<file path="src/rtl/ram_port_arbiter.sv">
// Shares one synchronous RAM port among N_CH masters with a req/gnt handshake and a registered read strobe.
// Define RAM_ARB_ROUND_ROBIN_EN for round-robin selection; the default build uses fixed lowest-index priority.
module ram_port_arbiter #(
  parameter int N_CH   = 3,
  parameter int ADDR_W = 16,
  parameter int DATA_W = 16
) (
  input  logic                     clock,
  input  logic                     clear,
  input  logic [N_CH-1:0]          req,
  input  logic [N_CH-1:0]          we,
  input  logic [N_CH*ADDR_W-1:0]   addr,
  input  logic [N_CH*DATA_W-1:0]   wdata,
  output logic [N_CH-1:0]          gnt,
  output logic [N_CH-1:0]          rvalid,
  output logic [DATA_W-1:0]        rdata,
  output logic [ADDR_W-1:0]        ram_address,
  output logic [DATA_W-1:0]        ram_data,
  output logic                     ram_wren,
  input  logic [DATA_W-1:0]        ram_q
);

  localparam int PW = (N_CH > 1) ? $clog2(N_CH) : 1;

  logic [PW-1:0] last;
  logic [PW-1:0] gidx;
  logic          any;
  int            d;
  int            best_d;

  // Each requester gets a distance from the search start; the smallest distance wins.
  always_comb begin
    gidx   = '0;
    any    = 1'b0;
    best_d = N_CH;
    d      = 0;
    for (int c = 0; c < N_CH; c++) begin
`ifdef RAM_ARB_ROUND_ROBIN_EN
      d = (c - int'(last) - 1 + 2 * N_CH) % N_CH;
`else
      d = c;
`endif
      if (clear && req[c] && (d < best_d)) begin
        best_d = d;
        gidx   = PW'(c);
        any    = 1'b1;
      end
    end
  end

`ifndef RAM_ARB_ROUND_ROBIN_EN
  // Pointer is kept for debug visibility only in the fixed-priority build.
  logic last_unused;
  assign last_unused = ^last;
`endif

  always_comb begin
    gnt = '0;
    for (int c = 0; c < N_CH; c++)
      gnt[c] = any && (gidx == PW'(c));
  end

  always_comb begin
    ram_address = '0;
    ram_data    = '0;
    ram_wren    = 1'b0;
    for (int c = 0; c < N_CH; c++) begin
      if (gnt[c]) begin
        ram_address = addr[c*ADDR_W +: ADDR_W];
        ram_data    = wdata[c*DATA_W +: DATA_W];
        ram_wren    = we[c];
      end
    end
  end

  // Reset clears the strobe asynchronously, so a read in flight is dropped.
  always_ff @(posedge clock or negedge clear) begin
    if (!clear) begin
      last   <= PW'(N_CH - 1);
      rvalid <= '0;
    end else begin
      rvalid <= gnt & ~we;
      if (any) last <= gidx;
    end
  end

  assign rdata = ram_q;

endmodule

</file>
<file path="config.mk">
export PLATFORM = asap7
export DESIGN_NAME = ram_port_arbiter
export DESIGN_NICKNAME = d
export VERILOG_FILES = /design/src/rtl/ram_port_arbiter.sv
export SDC_FILE = /design/constraint.sdc
export NUM_CORES = 1
export LEC_CHECK = 0
export ABC_AREA = 0
export BUFFER_PORTS_ARGS = -buffer_cell BUFx2_ASAP7_75t_R
export CORE_ASPECT_RATIO = 0.6
export CORE_MARGIN = 0.75
export CORE_UTILIZATION = 28
export CORNER = BC
export DETAILED_ROUTE_END_ITERATION = 12
export GPL_ROUTABILITY_DRIVEN = 1
export PLACE_DENSITY = 0.88
export SETUP_SLACK_MARGIN = 15.0
export SYNTH_ARGS = -nofsm -noshare
export SYNTH_HDL_FRONTEND = slang
export SYNTH_SLANG_ARGS = --single-unit
</file>
<file path="constraint.sdc">
# times in ps, capacitances in fF
create_clock -name clock -period 440 [get_ports clock]
set_clock_uncertainty 15 [all_clocks]
set_input_delay 88 -clock clock [delete_from_list [all_inputs] [get_ports clock]]
set_output_delay 88 -clock clock [all_outputs]
set_load 2 [all_outputs]
</file>
== After elaboration in Yosys (flattened, before gate mapping) ==
Index checks and enable logic that the tools add are counted.

* Register bits: 3
* Latch bits: 0
* Memory bits (writable): 0
* ROM bits: 0
* Bits of input ports: 120
* Output and inout port bits: 55
* Memories kept: 0

* Add/subtract/negate cells: 0
* Multiply operators: 0
* Divide/modulo/power cells: 0
* Magnitude comparators: 2
* Equality and inequality tests: 2
* Shift operators: 0
* Mux-type cells: 16
* Bitwise logic cells: 2
* Reduce and logical (&&, ||, !) cells: 9

{| class="wikitable"
|+ Operators with widths
! operator !! number
|-
| $mux W16 || 6
|-
| $lt A2 B32 Y1 const A || 1
|-
| $lt A3 B32 Y1 const A || 1
|-
| $logic_and A1 B1 Y1 || 8
|-
| $mux W1 || 7
|-
| $mux W2 || 3
|-
| $and A3 B3 Y3 || 1
|-
| $not A3 Y3 || 1
|-
| $eq A2 B1 Y1 const B || 1
|-
| $eq A2 B2 Y1 const B || 1
|-
| $logic_not A2 Y1 || 1
|}

== Longest topological paths before layout ==
Gate-level depths: netlist (run 1).

* Word-level depth: 13
* Mapped depth: 4
* Mapped depth without buffers: 3

== Least setup slack after synthesis (run 1) ==
Ideal clock, no wire load.

* Kind: input -> output
* Start: input port req[0]
* End: output port ram_address[0]
* Data arrival time: 170.8 ps
* Slack: 166.2 ps
* Cell stages on the path: 4
* Cells stage by stage: INVx2 AND4x2 BUFx6f AO222x2

* Longest elaborated chain between the ends: 13
* Elaborated cells on any way between the ends: 21
* Classes of those cells: order compare (2); eq/ne (2); mux (10); reduce/logical (7)

{| class="wikitable"
|+ RTL lines
! element !! line !! RTL
|-
| start: declaration || 10 || <nowiki>input logic [N_CH-1:0] req,</nowiki>
|-
| $logic_and A1 B1 Y1 * || 43 || <nowiki>if (clear && req[c] && (d < best_d)) begin</nowiki>
|-
| $mux W2 || 43 ||
|-
| $lt A2 B32 Y1 || 43 ||
|-
| $logic_and A1 B1 Y1 || 43 ||
|-
| $mux W2 || 43 ||
|-
| $lt A3 B32 Y1 || 43 ||
|-
| $logic_and A1 B1 Y1 || 43 ||
|-
| $mux W2 || 43 ||
|-
| $logic_not A2 Y1 || 60 || <nowiki>gnt[c] = any && (gidx == PW'(c));</nowiki>
|-
| $logic_and A1 B1 Y1 || 60 ||
|-
| $mux W16 (2 in a row) || 68 || <nowiki>if (gnt[c]) begin</nowiki>
|-
| $mux W16 * || 68 ||
|-
| end: declaration || 17 || <nowiki>output logic [ADDR_W-1:0] ram_address,</nowiki>
|}

Mark *: on every way between the ends. The rest lies on a longest branch, timed or not.

== Worst setup path in the final report (run 1) ==
* Start: input port req[0]
* End: output port ram_address[4]

The elaborated chain is that of the path after synthesis.

==> flow_summary.yaml, run 1 <==
status:
  status: "finished clean"
clock_network:
  holdBufCountCts: 0
  clock_sinks: 3
  cts_root_buf: "BUFx2"
  clockBufferDepth: 2
  cts_buffers: 3
  cts_tree: "done"
  cts_resized: 0
  clk_pin_slew_ps: 7
  cts_htree_levels: 1
  postCtsSetupRepairBufs: 0
routing:
  finalWirelength_um: 445
  vias: 1588
  first_iter_violations: 39
  drc: 0
  antenna_left: 0
  firstDrtPassIters: 4
  routedWlPerCell_um: 1.93
  vias_per_cell: 6.87
run:
  drv_cap: 0
timing:
  fmax_mhz: 3070
  setup_ws_ps: 114
  max_slew.worst_pin.slew_ps: 88.5
  drv_slew: 0
  finalCritPeriodShare_pct: 74.1
  finalHoldWorstSlack_ps: 44.6
  rsz0062_at_grt: "false"
  period_minus_slack_ps: 326
  tns_ps: 0
  slew_headroom_pct: 72.3
  finalHoldViolations: 0
  finalSetupViolations: 0
global_route:
  grt_pass1_wl_um: 664
  grt_pass1_vias: 1654
  grt_overflow_total: 0
  grtUsageTotal_pct: 9.10
  grt_max_degree: 36
die:
  start_util_pct: 30.2
  dieArea_sq_um: 56.8
  core_sq_um: 33.4
  io-pin-count: 175
  std_cell_rows: 16
  die_y_um: 6.15
  fp.dieW_um: 9.24
power_and_ir_drop:
  p_total_uw: 76.3
  vdd_drop_max_mv: 0.599
  p_per_area_nw_per_um2: 3900
  p_leak_nw: 11.0
setup_path:
  worstSetupPathType: "input port to primary output"
  crit_fanout: 35
  critPathArrivalTime_ps: 223
  end_kind: "primary output"
  worstPathRequired_ps: 337
  worst_setup_path_start_kind: "input port"
cells_and_area:
  top_regs: "rvalid (3)"
  nNetsFinal: 320
  area_growth_pct: 94.1
  largest_reg_flops: 3
  n_fill_cell: 199
  regArea_sq_um: 1.14
  layoutNonFillerInstCount: 231
  drive_above_1_share_pct: 93.5
  multiInputGateArea_sq_um: 6.34
  largest_register: "rvalid"
  antenna_cells: 0
yosys:
  synth_top_area_cell: "AO222x2"
  syn_area_sq_um: 10.1
  synth_top_area_share_pct: 57.3
  ys_seq_area_share_pct: 11.3
  synth_area_leaders: "AO222x2, BUFx2, DFFASRHQNx1"
  syn_inst: 76
  yosysUniqueCellTypes: 12
  ys_ff_latch: 3
  ys_warn_count: 1
  avgSynthCellArea_sq_um: 0.133
place:
  dp_cells: 227
  dpl.hpwl_um: 384
  gp_congestion: 0.586
  io_buffers: 142
  pre_cts_ws_ps: 116
min_path:
  hold_path_class: "input port to async pin"
## per-stage QoR
stage | util, % | instance area, sq um
finish | 58.6 | 19.6
global route | 58.6 | 19.6
CTS | 58.6 | 19.6
detailed placement | 57.7 | 19.3
global placement | 57.7 | 19.3
floorplan | - | 10.2
## cells by family (layout without fill, tap and decap cells)
group | after synthesis | in the layout | synth area share [%]
other cells | 1 | 3 | 0.434
flops | 3 | 3 | 11.3
buf+inv | 33 | 154 | 25.3
simple gates | 6 | 6 | 5.64
compound gates | 33 | 33 | 57.3
## placed cells by master, fill, tap and decap left out
cell type and count:
AND2x2 4, AND3x2 1, AND4x2 1, AO222x2 33, BUFx2 146, DFFASRHQNx1 3
INVx1 7, INVx2 1, TIEHIx1 3
## per-layer routing
metal  wire length (um)  GRT usage [%]  vias to the layer above
M3                  163           15.0                      196
M5                   76           7.89                       14
M1                    -              -                      571
M7                    0              0                        -
M6                    5           1.11                        0
M4                   81           6.71                      113
M2                  118           15.5                      694
## area by class of cell
cell class	instances	share of cell area [%]
tie	3	0.671
clock buffer	4	1.49
multi-input combinational	39	32.4
sequential	3	5.82
timing repair buffer	142	52.9
inverter	8	1.86
tap	32	4.77
## synthesized netlist by cell type
cell and n:
BUFx3 2, BUFx6f 2, AO222x2 33, AND4x2 1, TIEHIx1 1, INVx1 7
DFFASRHQNx1 3, INVx2 1, AND2x2 4, BUFx2 20, AND3x2 1, BUFx12f 1
## path summary, 6_finish.rpt
kind	cells past startpoint	slack (ps)	endpoint	from
setup / recovery	5	114	ram_address[4]	req[0]
min in group clock	3	66	rvalid[1]	we[1]
hold / removal	1	45	rvalid[0]	clear
max in group asynchronous	1	356	rvalid[1]	clear
## power by group
part | switching [mW] | internal [mW]
Clock | 0.00512 | 0.0118
Combinational | 0.0196 | 0.0331
Sequential | 0.0000764 | 0.00649
## critical path: stages
cell and delay (ps):
BUFx2 13, INVx2 6, AND4x2 62, AO222x2 35
BUFx2 16
Power figures use the tool's default switching activity.
==> run 2, diff against run 1 <==
--- a/config.mk
+++ b/config.mk
@@ -9,11 +9,11 @@
 export BUFFER_PORTS_ARGS = -buffer_cell BUFx2_ASAP7_75t_R
 export CORE_ASPECT_RATIO = 0.6
 export CORE_MARGIN = 0.75
-export CORE_UTILIZATION = 28
+export CORE_UTILIZATION = 26
 export CORNER = BC
 export DETAILED_ROUTE_END_ITERATION = 12
 export GPL_ROUTABILITY_DRIVEN = 1
-export PLACE_DENSITY = 0.88
+export PLACE_DENSITY = 0.83
 export SETUP_SLACK_MARGIN = 15.0
 export SYNTH_ARGS = -nofsm -noshare
 export SYNTH_HDL_FRONTEND = slang
==> constraint.sdc (replaced) <==
# times in ps, capacitances in fF
create_clock -name clock -period 300 [get_ports clock]
set_clock_uncertainty 15 [all_clocks]
set_input_delay 60 -clock clock [delete_from_list [all_inputs] [get_ports clock]]
set_output_delay 60 -clock clock [all_outputs]
set_load 2 [all_outputs]
==> run 2 against run 1 <==
Cell count increased by 0.87%. Worst hold slack got worse by 29 ps. Setup slack got worse by 92 ps. Routed wire length increased by 5.6%. Sequential share of layout area about the same. Design area increased by 0.30%. Count of clock-buffer cells in the layout unchanged. Clock power increased by 48%. Global-route usage increased by 0.12 points. Largest cell class unchanged.
==> flow_summary.yaml, run 2 (synthesized netlist as in run 1, its figures left out) <==
timing:
  drv_slew: 0
  rsz0062_at_grt: "false"
  setup_ws_ps: 22.5
  fmax_mhz: 3600
  finalHoldViolations: 0
  tns_ps: 0
  finalHoldWorstSlack_ps: 15.3
  max_slew.worst_pin.slew_ps: 101
  slew_headroom_pct: 68.4
  finalSetupViolations: 0
  period_minus_slack_ps: 278
  finalCritPeriodShare_pct: 92.5
clock_network:
  cts_buffers: 3
  postCtsSetupRepairBufs: 0
  clk_pin_slew_ps: 7
  clock_sinks: 3
  clockBufferDepth: 2
  holdBufCountCts: 0
  cts_tree: "done"
  cts_htree_levels: 1
  cts_root_buf: "BUFx2"
  cts_resized: 0
setup_path:
  cp_common_cell: "BUFx2"
  worstSetupPathType: "input port to primary output"
  path_cells: "BUFx2 > INVx2 > AND4x2 > AO222x2 > BUFx2"
  cpPeakStageDelay_ps: 57
  crit_fanout: 35
  critPathArrivalTime_ps: 203
  critPathSlowestCell: "AND4x2"
  worstPathRequired_ps: 225
  end_kind: "primary output"
  worst_setup_path_start_kind: "input port"
cells_and_area:
  antenna_cells: 0
  n_fill_cell: 198
  fin_area_sq_um: 19.6
  nNetsFinal: 320
  largest_register: "rvalid"
  final_cell_mix: "BUFx2, AO222x2, INVx1"
  top_regs: "rvalid (3)"
  largest_reg_flops: 3
  area_growth_pct: 94.6
  drive_above_1_share_pct: 93.5
  final_common_cell: "BUFx2"
place:
  placed_area_sq_um: 19.3
  pre_cts_ws_ps: 30.4
  dpl.hpwl_um: 404
  gp_congestion: 0.556
  io_buffers: 142
routing:
  finalWirelength_um: 470
  first_iter_violations: 36
  drc: 0
  vias: 1633
  vias_per_cell: 7.01
  routedWlPerCell_um: 2.02
  antenna_left: 0
  routed-wl-m3_um: 175
  route.m4.wl_um: 77
  wl_m2_um: 132
  firstDrtPassIters: 4
status:
  status: "finished clean"
power_and_ir_drop:
  p_seq_share_pct: 8.6
  p_per_area_nw_per_um2: 5740
  p_total_uw: 113
  p_leak_nw: 11.0
  swShare_pct: 33.0
  vdd_drop_max_mv: 0.707
  p_clk_share_pct: 22.4
  p_sw_uw: 37.1
  combPwrFrac_pct: 69.1
  p_int_uw: 75.5
global_route:
  grt_max_degree: 36
  grt_pass1_vias: 1801
  grt_pass1_wl_um: 726
  grt_overflow_total: 0
  grtUsageTotal_pct: 9.22
die:
  fp.dieW_um: 9.54
  dieArea_sq_um: 60.3
  core_sq_um: 36.7
  die_y_um: 6.32
  io-pin-count: 175
  start_util_pct: 27.5
  std_cell_rows: 17
run:
  drv_cap: 0
min_path:
  hold_path_class: "input port to async pin"
==> run 2: cell counts in the layout (fill, tap and decap cells not counted) <==
Identical to the previous run, type by type.
==> run 2: layout make-up <==
class,instances,area [sq um],share of cell area (%)
multi-input cells,39,6.34,32.3
flip-flops and latches,3,1.14,5.80
well taps,34,0.991,5.06
inverters,8,0.365,1.86
tie cells,3,0.131,0.669
repair buffers,142,10.4,52.8
clock buffers,4,0.292,1.49
==> run 2: per-stage QoR <==
stage / cells / utilization [%]
5_1_grt: 233 / 53.5
6_report: 233 / 53.5
3_5_place_dp: 229 / 52.7
2_1_floorplan: 78 / -
4_1_cts: 233 / 53.5
3_3_place_gp: 229 / 52.7
==> run 2: critical path: cells and delay by family <==
| kind | cells | cell delay (ps) |
|---|---|---|
| compound gates | 1 | 36 |
| buf+inv | 3 | 34 |
| simple gates | 1 | 57 |
==> run 2: how the worst max path moves through the flow <==
stage	start	end	slack [ps]
CTS	req[0]	ram_address[7]	30
finish	req[0]	ram_data[5]	22
floorplan	req[0]	ram_address[0]	82
detailed placement	req[0]	ram_address[7]	30
global route	req[0]	ram_address[5]	26
global placement	req[0]	ram_address[7]	31
==> run 2: layer usage <==
layer  GRT usage, %  up-vias
M7                0        -
M6             1.87        2
M5             7.60       16
M4             5.27      124
M3             15.6      203
M2             16.6      717
M1                -      571
==> run 2: power by group through the flow <==
| stage | Clock, mW | Sequential (mW) | Combinational, mW |
|---|---|---|---|
| global route | 0.0265 | 0.00964 | 0.0811 |
| CTS | 0.0253 | 0.00964 | 0.0780 |
| finish | 0.0252 | 0.00963 | 0.0778 |
| floorplan | 0 | 0.00975 | 0.0398 |
| global placement | 0 | 0.00976 | 0.0774 |
| detailed placement | 0 | 0.00977 | 0.0779 |
==> run 3, diff against run 2 <==
--- a/config.mk
+++ b/config.mk
@@ -5,7 +5,6 @@
 export SDC_FILE = /design/constraint.sdc
 export NUM_CORES = 1
 export LEC_CHECK = 0
-export ABC_AREA = 0
 export BUFFER_PORTS_ARGS = -buffer_cell BUFx2_ASAP7_75t_R
 export CORE_ASPECT_RATIO = 0.6
 export CORE_MARGIN = 0.75
@@ -14,6 +13,7 @@
 export DETAILED_ROUTE_END_ITERATION = 12
 export GPL_ROUTABILITY_DRIVEN = 1
 export PLACE_DENSITY = 0.83
+export REMOVE_ABC_BUFFERS = 1
 export SETUP_SLACK_MARGIN = 15.0
 export SYNTH_ARGS = -nofsm -noshare
 export SYNTH_HDL_FRONTEND = slang
==> run 3 against run 2 <==
Combinational power down 0.5%. Flip-flop and latch count unchanged. Global-route usage grew 0.27 points. Critical path depth fell by 1. Die area is the same. Critical path type unchanged. Critical endpoint is now ram_data[9]. Largest cell class unchanged.
==> flow_summary.yaml, run 3 (synthesized netlist as in run 1, its figures left out) <==
setup_path:
  critPathArrivalTime_ps: 192
  end_kind: "primary output"
  crit_fanout: 35
  worstPathRequired_ps: 225
  worstSetupPathType: "input port to primary output"
  worst_setup_path_start_kind: "input port"
cells_and_area:
  area_growth_pct: 96.4
  largest_register: "rvalid"
  antenna_cells: 0
  fin_area_sq_um: 19.8
  final_cell_mix: "BUFx2, AO222x2, INVx1"
  drive_above_1_share_pct: 93.5
  final_common_cell: "BUFx2"
  nNetsFinal: 322
  largest_reg_flops: 3
  n_fill_cell: 216
  top_regs: "rvalid (3)"
  utilization_pct: 53.9
clock_network:
  cts_buffers: 3
  postCtsSetupRepairBufs: 0
  holdBufCountCts: 0
  cts_tree: "done"
  cts_htree_levels: 1
  clock_sinks: 3
  cts_resized: 0
  cts_root_buf: "BUFx2"
  clk_pin_slew_ps: 7
  clockBufferDepth: 2
place:
  placed_area_sq_um: 19.5
  dpl.hpwl_um: 420
  gp_congestion: 0.564
  io_buffers: 142
routing:
  first_iter_violations: 31
  antenna_left: 0
  vias_per_cell: 6.92
  firstDrtPassIters: 4
  routedWlPerCell_um: 2.06
  vias: 1626
  drc: 0
  finalWirelength_um: 483
status:
  status: "finished clean"
global_route:
  grt_pass1_wl_um: 737
  grt_overflow_total: 0
  grt_pass1_vias: 1787
  grtUsageTotal_pct: 9.49
  grt_max_degree: 36
die:
  io-pin-count: 175
  dieArea_sq_um: 60.3
  core_sq_um: 36.7
  die_y_um: 6.32
  std_cell_rows: 17
  fp.dieW_um: 9.54
  start_util_pct: 27.5
min_path:
  hold_path_class: "input port to async pin"
power_and_ir_drop:
  vdd_drop_max_mv: 1.06
  p_leak_nw: 11.2
  p_per_area_nw_per_um2: 5670
timing:
  max_slew.worst_pin.slew_ps: 89.2
  finalSetupViolations: 0
  fmax_mhz: 3750
  period_minus_slack_ps: 267
  finalCritPeriodShare_pct: 89.0
  tns_ps: 0
  finalHoldWorstSlack_ps: 15.2
  drv_slew: 0
  slew_headroom_pct: 72.1
  finalHoldViolations: 0
  rsz0062_at_grt: "false"
run:
  drv_cap: 0
-- run 3: cell types whose count changed in the layout (fill, tap and decap cells not counted), sizes merged --
| cell | before | now |
|---|---|---|
| BUF | 146 | 148 |
-- run 3: final cells by class --
cell class              count  area (sq um)  area share [%]
clock buffers               4         0.292            1.47
flip-flops and latches      3          1.14            5.75
well taps                  34         0.991            5.01
repair buffers            144          10.5            53.2
inverters                   8         0.365            1.84
multi-input cells          39          6.34            32.1
tie cells                   3         0.131           0.663
-- run 3: report_power, final --
part | leakage (nW) | total (mW) | internal [mW] | switching [mW]
combinational | 10.7 | 0.0774 | 0.0488 | 0.0286
clock | 0.174 | 0.0252 | 0.0174 | 0.00779
sequential | 0.308 | 0.00964 | 0.00952 | 0.000121
-- run 3: per-layer routing --
layer	part of all wire [%]	global-route usage [%]	wire (um)
M2	25	14.2	119
M3	36	15.7	176
M4	13	5.83	65
M5	18	7.89	86
M6	7.0	7.17	34
M7	0	0	0
-- run 3: worst max-delay path by stage --
stage	startpoint	slack (ps)	end
after floorplan	req[0]	68	ram_address[0]
after global placement	clear	36	ram_data[9]
after detailed placement	clear	36	ram_data[9]
after CTS	clear	36	ram_data[9]
after global routing	clear	29	ram_data[9]
final	clear	33	ram_data[9]
-- run 3: through the flow --
stage                     setup WS (ps)  cells  total power [mW]
final                              33.1    235             0.112
after global routing               28.6    235             0.117
after CTS                          36.0    235             0.112
after detailed placement           36.2    231            0.0874
after global placement             36.5    231            0.0870
after floorplan                    68.0     53            0.0398
-- run 3: critical path, cell delays in order --
cell     delay (ps)
BUFx2            16
AND2x2           46
AO222x2          46
BUFx2            16
